`src/rtl/set_pkg.sv`:
```
// rtl/set_pkg.sv - command record layout, FSM encoding and mode constants shared with SET
package set_pkg;

  // Command record: {mode, central, radius, expected}
  localparam int CMD_W        = 46;
  localparam int CMD_MODE_MSB = 45;
  localparam int CMD_MODE_LSB = 44;
  localparam int CMD_CEN_MSB  = 43;
  localparam int CMD_CEN_LSB  = 20;
  localparam int CMD_RAD_MSB  = 19;
  localparam int CMD_RAD_LSB  = 8;
  localparam int CMD_EXP_MSB  = 7;
  localparam int CMD_EXP_LSB  = 0;

  // SET operating modes; mode 3 is passed through untouched
  localparam logic [1:0] MODE_A   = 2'd0;
  localparam logic [1:0] MODE_AND = 2'd1;
  localparam logic [1:0] MODE_XOR = 2'd2;

  typedef enum logic [2:0] {
    ST_IDLE,
    ST_FETCH,
    ST_WAIT_MEM,
    ST_ISSUE,
    ST_WAIT_VALID,
    ST_CHECK,
    ST_DONE
  } state_t;

  typedef struct packed {
    logic [1:0]  mode;
    logic [23:0] central;
    logic [11:0] radius;
    logic [7:0]  expected;
  } cmd_t;

  // Split a raw command word into its named fields
  function automatic cmd_t unpack_cmd(input logic [CMD_W-1:0] d);
    cmd_t c;
    c.mode     = d[CMD_MODE_MSB:CMD_MODE_LSB];
    c.central  = d[CMD_CEN_MSB:CMD_CEN_LSB];
    c.radius   = d[CMD_RAD_MSB:CMD_RAD_LSB];
    c.expected = d[CMD_EXP_MSB:CMD_EXP_LSB];
    return c;
  endfunction

endpackage

```
`src/rtl/set_host_wdog.sv`:
```
// rtl/set_host_wdog.sv - watchdog counting cycles spent waiting for a SET result
module set_host_wdog #(
  parameter int TIMEOUT = 255
) (
  input  logic clk,
  input  logic rst,
  input  logic clear,
  input  logic enable,
  output logic expired
);

  localparam int CNT_W = (TIMEOUT < 2) ? 1 : $clog2(TIMEOUT + 1);
  localparam logic [CNT_W-1:0] LIMIT = CNT_W'(TIMEOUT);

  logic [CNT_W-1:0] count;

  // Count from 0 while enabled, park at the limit so expired stays asserted
  always_ff @(posedge clk) begin
    if (rst || clear) begin
      count <= '0;
    end else if (enable && (count != LIMIT)) begin
      count <= count + CNT_W'(1);
    end
  end

  assign expired = enable && (count == LIMIT);

endmodule

```
`src/rtl/set_host.sv`:
```
// rtl/set_host.sv - command-driven initiator and result checker in front of SET
module set_host
  import set_pkg::*;
#(
  parameter int NUM_CMD = 64,
  parameter int ADDR_W  = 6,
  parameter int TIMEOUT = 255
) (
  input  logic              clk,
  input  logic              rst,
  input  logic              start,
  output logic [ADDR_W-1:0] cmd_addr,
  input  logic [CMD_W-1:0]  cmd_data,
  output logic              en,
  output logic [23:0]       central,
  output logic [11:0]       radius,
  output logic [1:0]        mode,
  input  logic              busy,
  input  logic              valid,
  input  logic [7:0]        candidate,
  output logic              res_we,
  output logic [ADDR_W-1:0] res_addr,
  output logic [7:0]        res_data,
  output logic [ADDR_W:0]   err_cnt,
  output logic              done,
  output logic              pass
);

  localparam logic [ADDR_W-1:0] LAST_IDX = ADDR_W'(NUM_CMD - 1);
  localparam logic [ADDR_W:0]   ERR_MAX  = '1;

  state_t            state;
  state_t            state_nxt;
  logic [ADDR_W-1:0] index;
  logic [7:0]        expected;
  logic [7:0]        cand_q;
  logic              timeout_q;
  logic              expired;
  logic              mismatch;
  cmd_t              cmd;

  assign cmd      = unpack_cmd(cmd_data);
  assign mismatch = (cand_q != expected);

  // The command index doubles as the memory address and result address
  assign cmd_addr = index;
  assign res_addr = index;
  assign res_data = cand_q;
  assign pass     = done && (err_cnt == '0);

  set_host_wdog #(
    .TIMEOUT (TIMEOUT)
  ) u_wdog (
    .clk     (clk),
    .rst     (rst),
    .clear   (state != ST_WAIT_VALID),
    .enable  (state == ST_WAIT_VALID),
    .expired (expired)
  );

  // State register
  always_ff @(posedge clk) begin
    if (rst) begin
      state <= ST_IDLE;
    end else begin
      state <= state_nxt;
    end
  end

  // Next-state and strobe decode; en/res_we/done are pure state decodes so reset drops them at once
  always_comb begin
    state_nxt = state;
    en        = 1'b0;
    res_we    = 1'b0;
    done      = 1'b0;
    case (state)
      ST_IDLE: begin
        if (start) state_nxt = ST_FETCH;
      end
      ST_FETCH: begin
        state_nxt = ST_WAIT_MEM;
      end
      ST_WAIT_MEM: begin
        if (!busy) state_nxt = ST_ISSUE;
      end
      ST_ISSUE: begin
        en        = 1'b1;
        state_nxt = ST_WAIT_VALID;
      end
      ST_WAIT_VALID: begin
        if (valid || expired) state_nxt = ST_CHECK;
      end
      ST_CHECK: begin
        res_we    = 1'b1;
        state_nxt = (index == LAST_IDX) ? ST_DONE : ST_FETCH;
      end
      ST_DONE: begin
        done = 1'b1;
        if (start) state_nxt = ST_FETCH;
      end
      default: begin
        state_nxt = ST_IDLE;
      end
    endcase
  end

  // Datapath: record capture, result latch, error counting and index stepping
  always_ff @(posedge clk) begin
    if (rst) begin
      index     <= '0;
      central   <= '0;
      radius    <= '0;
      mode      <= '0;
      expected  <= '0;
      cand_q    <= '0;
      timeout_q <= 1'b0;
      err_cnt   <= '0;
    end else begin
      case (state)
        ST_IDLE, ST_DONE: begin
          if (start) begin
            index   <= '0;
            err_cnt <= '0;
          end
        end
        ST_WAIT_MEM: begin
          // Re-captured every stall cycle; address is stable so the data is too
          central  <= cmd.central;
          radius   <= cmd.radius;
          mode     <= cmd.mode;
          expected <= cmd.expected;
        end
        ST_WAIT_VALID: begin
          // A result arriving on the expiry cycle wins over the timeout
          if (valid) begin
            cand_q    <= candidate;
            timeout_q <= 1'b0;
          end else if (expired) begin
            cand_q    <= 8'h00;
            timeout_q <= 1'b1;
          end
        end
        ST_CHECK: begin
          if ((timeout_q || mismatch) && (err_cnt != ERR_MAX)) begin
            err_cnt <= err_cnt + (ADDR_W + 1)'(1);
          end
          if (index != LAST_IDX) begin
            index <= index + ADDR_W'(1);
          end
        end
        default: begin
        end
      endcase
    end
  end

endmodule

```
`config.mk`:
```
export PLATFORM = ihp-sg13g2
export DESIGN_NAME = set_host
export DESIGN_NICKNAME = d
export VERILOG_FILES = /design/src/rtl/set_pkg.sv /design/src/rtl/set_host_wdog.sv /design/src/rtl/set_host.sv
export SDC_FILE = /design/constraint.sdc
export NUM_CORES = 1
export LEC_CHECK = 0
export ABC_AREA = 1
export BUFFER_PORTS_ARGS = -buffer_cell sg13g2_buf_2
export CORE_MARGIN = 18
export CORE_UTILIZATION = 25
export CTS_CLUSTER_SIZE = 7
export DETAILED_ROUTE_END_ITERATION = 8
export GPL_TIMING_DRIVEN = 0
export PLACE_DENSITY_LB_ADDON = 0.25
export SLEW_MARGIN = 0
export SYNTH_ARGS = -nofsm -noshare
export SYNTH_HDL_FRONTEND = slang
export SYNTH_SLANG_ARGS = --single-unit
```
`constraint.sdc`:
```
create_clock -name clk -period 1.2 [get_ports clk]
set_clock_uncertainty 0.05 [all_clocks]
set_input_delay 0.3 -clock clk [delete_from_list [all_inputs] [get_ports clk]]
set_output_delay 0.3 -clock clk [all_outputs]
set_load 0.02 [all_outputs]
```
# --- After elaboration in Yosys (flattened, before gate mapping) ---
# Cells that the tools add are included.
word_totals:
  reg_bits: 79
  inputBits: 59
  out_inout_bits: 69
  wordCells: 65
op_classes:
  n_addsub: 3
  n_eq_ne: 18
  mux: 18
  n_reduce_logical: 16
op_table:
  columns: ["operator", "count"]
  rows:
  - ["$pmux 3 s6", 1]
  - ["$mux 8", 2]
  - ["$mux 7", 2]
  - ["$pmux 7 s2", 1]
  - ["$mux 3", 4]
  - ["$mux 6", 2]
  - ["$pmux 6 s2", 1]
  - ["$eq 3x3->1 const B", 3]
  - ["$reduce_and 3->1", 3]
  - ["$add 8x1->8 const B", 1]
  - ["$eq 8x8->1 const B", 1]
  - ["$ne 2x2->1 const B", 4]
  - ["$ne 8x8->1", 1]
  - ["$ne 8x8->1 const B", 1]
  - ["$add 7x1->7 const B", 1]
  - ["$logic_not 7->1", 1]
  - ["$ne 7x7->1 const B", 1]
  - ["$add 6x1->6 const B", 1]
  - ["$eq 3x2->1 const B", 2]
  - ["$eq 6x6->1 const B", 1]
  - ["$ne 6x6->1 const B", 1]
  - ["$mux 1", 5]
  - ["$logic_and 1x1->1", 4]
  - ["$reduce_bool 2->1", 2]
  - ["7 further kinds", 9]

# --- Depth between registers and ports, before layout ---
# Gate-level depths: netlist of the first run.
depth:
  word_depth: 5
  ltp_mapped: 11
  depth_no_buf: 11

# --- Hierarchy ---
# A second synthesis of the first run with hierarchy kept.
hier_totals:
  hier_cells: 441
  hier_area_um2: 6838.1
modules_own_cells:
  columns: ["mod", "instances", "cells_per_inst", "area_per_inst_um2", "seq_area_each_um2"]
  rows:
  - ["set_host", 1, 386, 6057.9, 3478.2]
  - ["set_host_wdog", 1, 55, 780.2, 391.9]

# --- Worst setup path after synthesis of the first run ---
# Ideal clock, no wire load.
synth_path:
  kind: "register -> register"
  startpoint: "register index[0], in the netlist cmd_addr[0]"
  endpoint: "register index[1], in the netlist cmd_addr[1]"
  setup_ps: 125
  arrival_ps: 945
  slack_ps: 81
  stages_incl_launch_ff: 12
  path_buffers: 0
  synth_period_minus_slack_ps: 1119
  path_cell_list: "dfrbpq_1 nand2_2 nor2b_2 nand2_1 nor2b_2 nand2_2 nand2_1 nand2_2 nand2_1 inv_1 nor2_1 nor3_2"
synth_via:
  elab_chain_len: 3
  elab_cells_between_ends: 6
synth_lines:
  columns: ["element", "line", "text"]
  rows:
  - ["start: declaration", "set_host.sv:34", "logic [ADDR_W-1:0] index;"]
  - ["start signal: assignment", "set_host.sv:148", "index <= index + ADDR_W'(1);"]
  - ["$add 6x1->6 or $ne 6x6->1 (tied branches)", "set_host.sv:148, set_host.sv:147", null]
  - ["$mux 6 or $ne 2x2->1 (tied branches)", null, null]
  - ["$pmux 6 s2 or $reduce_and 3->1 (tied branches)", null, null]
# Several ways; a longest one is shown, not always the timed one. The select of a mux whose other input is x is not followed.
# A chain may end at the register's enable or synchronous reset.

# --- Final worst setup path of the first run ---
layout_path:
  startpoint: "register state[1]"
  endpoint: "output port pass"
layout_via:
  elab_chain_len: 3
layout_lines:
  columns: ["element", "line", "text"]
  rows:
  - ["start: declaration", "set_host.sv:32", "state_t state;"]
  - ["start signal: assignment", "set_host.sv:66", "state <= state_nxt;"]
  - ["$eq 3x3->1", "set_host.sv:76", "case (state)"]
  - ["$mux 1", "set_host.sv:76", null]
  - ["$logic_and 1x1->1", "set_host.sv:49", "assign pass = done && (err_cnt == '0);"]
  - ["end: declaration", "set_host.sv:26", "output logic pass"]
# No other way between the ends.

==> results of run 1 <==
-- placed cells by master (no fill, tap or decap) --
cell,count
a21oi_1,77
a21oi_2,5
a22oi_1,2
and2_1,1
buf_1,65
buf_16,18
buf_2,134
buf_4,8
buf_8,9
dfrbpq_1,64
dfrbpq_2,15
dlygate4sd1_1,1
dlygate4sd2_1,1
inv_1,71
inv_2,2
inv_4,5
inv_8,1
nand2_1,43
nand2_2,21
nand3_1,11
nand4_1,1
nor2_1,15
nor2_2,7
nor2b_1,4
nor2b_2,3
nor3_1,9
nor3_2,6
nor4_2,1
o21ai_1,53
or3_1,1
tiehi,79
xnor2_1,4
xor2_1,2
-- sequential cells by signal, summed over array words and instances, names as in the netlist --
register	flops
u_wdog.count	8
res_data	8
cmd_addr	6
err_cnt	7
expected	8
mode	2
timeout_q	1
radius	12
central	24
state	3
-- per-stage QoR --
| stage | setup WS (ps) | hold slack, ps | power (µW) | instance area, µm² | TNS [ps] |
|---|---|---|---|---|---|
| 2_1_floorplan | 80.5 | 211 | 5850 | 7480 | 0 |
| 3_3_place_gp | -264 | 224 | 6620 | 8630 | -6240 |
| 3_5_place_dp | -460 | 225 | 6750 | 8780 | -16750 |
| 4_1_cts | -140 | 115 | 9880 | 9850 | -423 |
| 5_1_grt | -196 | 115 | 10500 | 10300 | -3410 |
| 6_report | -120 | 135 | 10100 | 10300 | -1020 |
-- kinds of logic after synthesis --
group                  count (synthesis)
AND/OR/NAND/NOR                      123
AO/OA/AOI/OAI                        137
buffers and inverters                101
XOR/XNOR                               6
other                                  1
flip-flops                            79
-- final timing paths --
check | to | slack, ps
worst max-delay path | pass | -120
worst max register to register | state[2] | -100
worst min-delay path | res_data[1] | 140
worst min register to register | u_wdog.count[3] | 230
-- power by group --
part | switching, µW | internal (µW) | total (µW)
logic | 1500 | 1100 | 2600
registers | 220 | 4390 | 4610
clock network | 850 | 1990 | 2850
-- cell type report --
class / instances / area, µm²
clock buffer: 17 / 749
fill: 1739 / 16600
sequential: 79 / 3900
inverter: 78 / 468
tie: 79 / 573
buffer: 22 / 176
clock inverter: 1 / 5.44
timing repair buffer: 197 / 1940
multi-input combinational: 266 / 2490
-- worst reg2reg max path: stages (launching register included) --
cell,delay (ps)
dfrbpq_2,220
buf_8,90
nand2_2,50
buf_4,100
buf_8,70
o21ai_1,70
buf_1,80
buf_1,70
a22oi_1,100
nand2_2,120
nand2_1,60
nand2_1,50
nor2_1,60
-- metal layers --
metal	part of all wire	routed length, µm	up-vias	track usage
Metal5	0	0	-	0
Metal1	-	-	2010	-
Metal2	0.55	9420	1580	0.136
Metal3	0.43	7460	60	0.0918
Metal4	0.021	359	0	0.000432
-- cells in the mapped netlist --
master / number
o21ai_1: 53
nor3_2: 3
dlygate4sd2_1: 1
dfrbpq_1: 79
inv_4: 3
nor2_2: 5
a21oi_1: 81
nor2_1: 17
xor2_1: 2
a22oi_1: 2
a21oi_2: 1
or3_1: 1
nor2b_2: 3
nor4_1: 1
xnor2_1: 4
nor3_1: 12
inv_2: 2
tiehi: 1
dlygate4sd1_1: 1
inv_1: 72
nand3_1: 11
inv_8: 1
nand4_1: 1
buf_1: 21
and2_1: 1
nand2_1: 53
nor2b_1: 4
nand2_2: 11
-- repair_timing --
| action | 4_1_cts | 5_1_grt |
|---|---|---|
| setup buffers | 22 | 29 |
| gates resized for setup | 29 | 49 |
| pin swaps | 10 | 23 |
| endpoints found under the setup margin | 73 | 57 |
==> out/summary.txt, run 1 <==
final setup violation count: 20
core footprint: 26900 µm²
Layout area overhead: 49.0%
number of H-tree levels: 4
gate count of the mapped netlist: 447
ratio of total power to cell area: 976 nW/µm²
Remaining DRCs: 0
library cell with the largest summed area after synthesis: dfrbpq_1
logic depth of the worst register-to-register path: 12
number of antenna violations at the first check in global routing: 0
Top Ports: 128
PnR worst setup slack: -120 ps
time the final worst path needs with I/O delays and setup: 1320 ps
depth of the critical timing path with buffers and inverters included: 5
final critical-path share of the clock period: 1.10
FMAX: 0.758 GHz
Antenna Cells: 0
routed vias/inst: 4.94
dominant delay contributor by cell family on the critical path: simple AND/OR/NAND/NOR gates
crit-path cells: inv_4, nor2_2, nand2_2, nor4_2, buf_2
maximum number of pins on one net before global-route repair: 17
main combinational cell family by area after synthesis: compound AO/OA/AOI/OAI gates
failing checks: max-fanout violations, negative setup slack
final wirelength: 17200 µm
overall die height: 202 µm
tightest slew margin relative to the limit: 0.917
CTS Sinks: 79
final global-route overflow total: 0
multiplexer area fraction after synthesis: 0
Horiz. Die Dim: 202 µm
data arrival time of the critical path: 970 ps
clock slew at reported path FFs: 30 ps
clk root buf: buf_8
violation count after the first detailed-routing iteration: 131
via count of the first global-routing pass: 3728
Synth area leaders: dfrbpq_1, a21oi_1, o21ai_1
Hold Startpoint: candidate[1]
drt wl/cell: 23.3 µm
data required time of the critical path: 850 ps
parity-gate share of the synthesized area counting xor and xnor cells: 0.0126
Critical-path top delay cell: dfrbpq_2
Die Outline Area: 40900 µm²
GRT Total Usage: 0.0558
total of warnings raised by yosys: 1
slew at the pin closest to its max-slew limit: 208 ps
Worst R2R Start: state[2]
number of buffer cells added on primary ports: 127
clock tree from TritonCTS: done
post-layout util: 0.383
TAP cells: 0
share of Yosys cell area claimed by the top area cell type: 0.560
number of standard-cell rows in the floorplan: 43
max-fanout violation count: 1
Bufs and invs on worst path: 2
first-pass GRT wire length: 25300 µm
iteration count of the initial detailed-routing pass: 4
outcome: finished with violations
Final Hold Fails: 0
maximum buffer depth of the clock tree: 2
per-instance average area after synthesis: 15.5 µm²
clock insertion delay at the later pin of the skew report: 290 ps
Non-Filler Instances: 739
share of cells above drive strength 1: 0.318
final-stage net count: 799
number of distinct library cell variants in the gate-level netlist after synthesis: 28
routability cong.: 0.524
crit-path max FO: 3
count of nets left with antenna violations after detail routing: 0
total CTS buffers: 17
starting density of the core: 0.257
CTS hold repair buffers: 0
critical path type: register to primary output
class of the tightest hold or removal check: input port to register
worst vdd ir: 0.0121 V
RSZ-0062 raised after global routing: true
leakage power of the design: 1.10 µW
slowest stage delay, CP: 200 ps
post-detailed-placement half-perimeter wirelength: 13600 µm
category of the worst setup path capture point: primary output
flop and latch count out of synthesis: 79
number of max-capacitance violations reported: 0
Mapped Area: 6910 µm²
simple logic cell fraction of the synthesized area: 0.153
startpoint type of the worst setup path: register
worst hold path cell count: 3
max-slew violation count: 0
portion of the post-synthesis area used by sequential elements: 0.560
fraction of the mapped netlist area in compound gates: 0.181
worst setup path startpoint: state[1]
total via count after detailed routing: 3650
post-placement cell count: 672
No activity file was read; power rests on OpenSTA's default activity.
==> run 2, diff against run 1 <==
SYNTH_HIERARCHICAL = 1   (was unset)
==> run 2 against run 1 <==
  * The run still ends with max-fanout violations, negative setup slack unresolved
  * Critical path type is now register to register
  * Count of clock-buffer cells in the layout did not move
  * Die area fell by 0.88%
  * Cell area rose by 1.8%
  * Total power rose by 0.53%
  * Final cell count rose by 2.3%
  * Clock power barely moved
  * Fmax rose by 1.7%
  * Largest power group unchanged
  * Setup slack improved by 22 ps
  * Critical path depth rose by 6
  * Synthesized area fell by 1.1%
  * Synthesized cell count fell by 1.3%
  * Sequential cell count did not move
==> out/summary.txt, run 2 <==
iteration count of the initial detailed-routing pass: 4
RSZ-0062 raised after global routing: true
portion of total power attributed to sequential cells: 0.454
most used standard cell by instance count after synthesis: dfrbpq_1
switching share of total power: 0.256
Mapped Area: 6840 µm²
via count of the first global-routing pass: 3870
clock tree from TritonCTS: done
class of the tightest hold or removal check: input port to register
Die Outline Area: 40600 µm²
time the final worst path needs with I/O delays and setup: 1300 ps
proportion of power drawn by combinational gates: 0.264
tightest slew margin relative to the limit: 0.917
portion of the post-synthesis area used by sequential elements: 0.566
number of H-tree levels: 4
total via count after detailed routing: 3710
Antenna Cells: 0
number of max-capacitance violations reported: 0
post-detailed-placement half-perimeter wirelength: 13700 µm
ratio of total power to cell area: 964 nW/µm²
most common cell after layout, fill and taps aside: buf_2
FMAX: 0.771 GHz
Post-Route Setup TNS: -1090 ps
violation count after the first detailed-routing iteration: 119
starting density of the core: 0.255
Layout area overhead: 53.3%
total of warnings raised by yosys: 4
drt wl/cell: 23.7 µm
largest registers: central x24, radius x12
clock insertion delay at the later pin of the skew report: 290 ps
data required time of the critical path: 1330 ps
share of Yosys cell area claimed by the top area cell type: 0.566
slowest stage delay, CP: 200 ps
TAP cells: 0
category of the worst setup path capture point: register
number of distinct library cell variants in the gate-level netlist after synthesis: 22
number of antenna violations at the first check in global routing: 0
leading cell types by count after synthesis: dfrbpq_1, inv_1, a21oi_1
leakage power of the design: 1.08 µW
most numerous cell on the critical path: nand2_2
critical path type: register to register
largest register by flop count: central
core footprint: 26800 µm²
maximum buffer depth of the clock tree: 2
share of cells above drive strength 1: 0.333
Remaining DRCs: 0
final setup violation count: 26
PnR worst setup slack: -97.5 ps
routed vias/inst: 4.91
startpoint type of the worst setup path: register
final critical-path share of the clock period: 1.08
Bufs and invs on worst path: 2
number of standard-cell rows in the floorplan: 43
number of buffer cells added on primary ports: 127
max-slew violation count: 0
per-instance average area after synthesis: 15.5 µm²
number of flip-flops in the largest register: 24
data arrival time of the critical path: 1430 ps
count of nets left with antenna violations after detail routing: 0
outcome: finished with violations
CTS Sinks: 79
first-pass GRT wire length: 26500 µm
Synth area leaders: dfrbpq_1, a21oi_1, o21ai_1
maximum number of pins on one net before global-route repair: 17
final-stage net count: 816
overall die height: 201 µm
dominant delay contributor by cell family on the critical path: simple AND/OR/NAND/NOR gates
commonest cells after routing, fill and taps aside: buf_2, buf_1, tiehi
Critical-path top delay cell: dfrbpq_2
worst vdd ir: 0.00772 V
leading register cell type out of synthesis: dfrbpq_1
crit-path max FO: 6
clock slew at reported path FFs: 30 ps
Final Hold Fails: 0
slew at the pin closest to its max-slew limit: 208 ps
clock network fraction of design power: 0.283
failing checks: max-fanout violations, negative setup slack
filler cell count: 1742
clk root buf: buf_8
post-placement cell count: 666
Non-Filler Instances: 756
crit-path cells: buf_8, nand2_2, nor3_2, nand3_1, nand2_2, nand2_2, nand2_2, nand2_2, buf_1, nand2_2, nor2b_2
CTS hold repair buffers: 0
library cell with the largest summed area after synthesis: dfrbpq_1
Top Ports: 128
GRT Total Usage: 0.0597
routability cong.: 0.554
total CTS buffers: 17
max-fanout violation count: 1
Horiz. Die Dim: 201 µm
final global-route overflow total: 0
gate count of the mapped netlist: 441
cell-internal power: 7520 µW
final wirelength: 17900 µm
switching power of the nets: 2590 µW
flop and latch count out of synthesis: 79
==> run 2: changes by cell type after synthesis, sizes merged, moves of 3 or more <==
cell   before  now
a21oi      82   72
a22oi       2    9
buf        21   24
inv        78   75
nand2      64   42
nand3      11   17
nor2       22   28
nor3       15   18
o21ai      53   56
==> run 2: kinds of logic after synthesis <==
logic type / Yosys count / share of synthesized area
AO/OA/AOI/OAI: 138 / 0.186
AND/OR/NAND/NOR: 117 / 0.148
flip-flops: 79 / 0.566
other: 2 / 0.00212
XOR/XNOR: 6 / 0.0127
buffers and inverters: 99 / 0.0854
==> run 2: power groups by stage <==
stage | Clock (µW) | Sequential, µW | Combinational (µW)
5_1_grt | 3040 | 4640 | 2940
6_report | 2860 | 4590 | 2660
3_3_place_gp | 0 | 4590 | 1970
2_1_floorplan | 0 | 4810 | 985
3_5_place_dp | 0 | 4620 | 2080
4_1_cts | 2930 | 4590 | 2400
==> run 2: metrics by stage <==
step	power (µW)	setup WS, ps	utilization	cell area, µm²	hold WS, ps
global placement	6560	-341	0.319	8560	225
global route	10600	-151	0.391	10500	119
floorplan	5800	3.70	-	7410	220
CTS	9930	-78.2	0.376	10100	123
detailed placement	6700	-524	0.325	8710	231
finish	10100	-97.5	0.391	10500	155
==> run 2: cell type report <==
| type | count | area (µm²) | area share |
|---|---|---|---|
| multi-input cells | 261 | 2540 | 0.242 |
| clock inverters | 1 | 5.44 | 0.000519 |
| plain buffers | 24 | 187 | 0.0178 |
| flip-flops and latches | 79 | 3880 | 0.370 |
| tie cells | 79 | 573 | 0.0547 |
| clock buffers | 17 | 749 | 0.0715 |
| inverters | 75 | 446 | 0.0426 |
| repair buffers | 220 | 2100 | 0.200 |
==> run 2: worst register-to-register path, delay by kind of cell (launching register included) <==
| family | cells | stage delay, ps |
|---|---|---|
| buffers and inverters | 2 | 180 |
| and+or+nand+nor | 9 | 760 |
| DFF | 1 | 200 |
==> run 2: timing repair <==
item | CTS | global route
endpoints found under the setup margin | 82 | 76
gates cloned | 0 | 0
gates resized for setup | 65 | 52
setup buffers | 48 | 33
pin swaps | 15 | 23
==> run 2: routing by layer <==
metal   wire [µm]  track usage  vias up
Metal1          -            -     2057
Metal2      10100        0.151     1600
Metal3       7530       0.0927       51
Metal4        260      0.00132        2
Metal5          0            0        -
==> run 2: worst paths after layout <==
path | startpoint | to | slack (ps) | cells after the start
worst max register to register | err_cnt[0] | err_cnt[2] | -100 | 11
worst min-delay path | cmd_data[4] | expected[4] | 160 | 3
worst max-delay path | err_cnt[0] | err_cnt[2] | -100 | 11
worst min register to register | central[18] | central[18] | 230 | 2
==> run 3, diff against run 2 <==
CTS_CLUSTER_DIAMETER = 50   (was unset)
RECOVER_POWER = 100   (was unset)
==> run 3 against run 2 <==
  * The run still ends with max-fanout violations, negative setup slack unresolved
  * Fmax grew 0.27%
  * Setup slack gained 3.5 ps
  * Non-clock buffer count is the same
  * Final cell count is the same
  * Cell area shrank 0.92%
  * Clock power is essentially flat
  * Global-route usage is the same
  * Die area is the same
  * Worst hold slack is essentially flat
  * Total power shrank 0.86%
  * Sequential share of layout area grew 0.34 points
  * Critical path type unchanged
  * Critical endpoint unchanged
  * Largest power group unchanged
==> out/summary.txt, run 3 (synthesis gave the netlist of run 2 again) <==
outcome: finished with violations
failing checks: max-fanout violations, negative setup slack
instance area at placement: 8710 µm²
slew at the pin closest to its max-slew limit: 212 ps
Final Hold Fails: 0
clock tree from TritonCTS: done
Layout area overhead: 51.9%
starting density of the core: 0.255
number of antenna violations at the first check in global routing: 0
Die Outline Area: 40600 µm²
GRT Total Usage: 0.0597
Antenna Cells: 0
Final Cell Area: 10400 µm²
RSZ-0062 raised after global routing: true
violation count after the first detailed-routing iteration: 134
class of the tightest hold or removal check: input port to register
worst vdd ir: 0.00773 V
total CTS buffers: 17
ratio of total power to cell area: 964 nW/µm²
leakage power of the design: 1.08 µW
via count of the first global-routing pass: 3870
PnR worst setup slack: -94.0 ps
max-slew violation count: 0
Remaining DRCs: 0
max-fanout violation count: 1
final global-route overflow total: 0
Top Ports: 128
TAP cells: 0
final wirelength: 17900 µm
core footprint: 26800 µm²
crit-path max FO: 6
final-stage net count: 816
clock slew at reported path FFs: 30 ps
most common cell after layout, fill and taps aside: buf_1
worst hold slack: 155 ps
overall die height: 201 µm
CTS hold repair buffers: 0
clock insertion delay at the later pin of the skew report: 300 ps
final setup violation count: 25
maximum number of pins on one net before global-route repair: 17
category of the worst setup path capture point: register
routability cong.: 0.554
Horiz. Die Dim: 201 µm
data arrival time of the critical path: 1430 ps
final critical-path share of the clock period: 1.08
FMAX: 0.773 GHz
Metal3 Routed Length: 7580 µm
post-layout util: 0.387
iteration count of the initial detailed-routing pass: 4
sum of routed wire segments on Metal2: 10100 µm
share of cells above drive strength 1: 0.263
startpoint type of the worst setup path: register
commonest cells after routing, fill and taps aside: buf_1, buf_2, tiehi
first-pass GRT wire length: 26500 µm
wire length on Metal4: 256 µm
maximum buffer depth of the clock tree: 2
number of flip-flops in the largest register: 24
number of max-capacitance violations reported: 0
drt wl/cell: 23.7 µm
Post-Route Setup TNS: -1050 ps
routed vias/inst: 4.93
number of H-tree levels: 4
critical path type: register to register
time the final worst path needs with I/O delays and setup: 1290 ps
clk root buf: buf_8
total via count after detailed routing: 3726
number of standard-cell rows in the floorplan: 43
data required time of the critical path: 1330 ps
count of nets left with antenna violations after detail routing: 0
largest registers: central x24, radius x12
post-placement setup slack: -524 ps
tightest slew margin relative to the limit: 0.915
number of buffer cells added on primary ports: 127
CTS Sinks: 79
post-detailed-placement half-perimeter wirelength: 13700 µm
largest register by flop count: central
==> run 3: layout make-up <==
cell class / instances / area (µm²)
fill: 1762 / 16400
sequential: 79 / 3880
multi-input combinational: 261 / 2540
timing repair buffer: 220 / 2000
clock buffer: 17 / 749
tie: 79 / 573
inverter: 75 / 446
buffer: 24 / 187
clock inverter: 1 / 5.44
==> run 3: repair_timing <==
action / CTS / global route
gates cloned: 0 / 0
endpoints found under the setup margin: 82 / 76
pin swaps: 15 / 23
setup buffers: 48 / 33
gates resized for setup: 65 / 52
==> run 3: where the power goes <==
part | switching (µW) | internal (µW)
Sequential | 203 | 4380
Clock | 862 | 2000
Combinational | 1520 | 1060
==> run 3: final timing paths <==
kind                    start          end  slack, ps  cells past startpoint
setup / recovery   err_cnt[1]   err_cnt[2]        -90                     11
hold / removal    cmd_data[4]  expected[4]        150                      3
setup reg to reg   err_cnt[1]   err_cnt[2]        -90                     11
hold reg to reg   central[18]  central[18]        230                      2
==> run 3: per-layer routing <==
layer,part of all wire,up-vias,global-route usage
Metal1,-,2058,-
Metal4,0.014,2,0.00132
Metal5,0,-,0
Metal2,0.56,1618,0.151
Metal3,0.42,48,0.0927
==> run 3: per-stage QoR <==
stage               total power [µW]  instances
detailed placement              6700        666
global placement                6560        645
finish                         10000        756
floorplan                       5800        518
CTS                             9930        732
global route                   10500        756
==> run 3: worst max-delay path, stage by stage, from the launching register on <==
cell and delay [ps]:
dfrbpq_2 190, buf_2 80, nand2_2 70, nor3_2 110, nand3_1 140, nand2_2 70
nand2_2 60, nand2_2 80, nand2_2 110, buf_1 100, nand2_2 30, nor2b_2 90
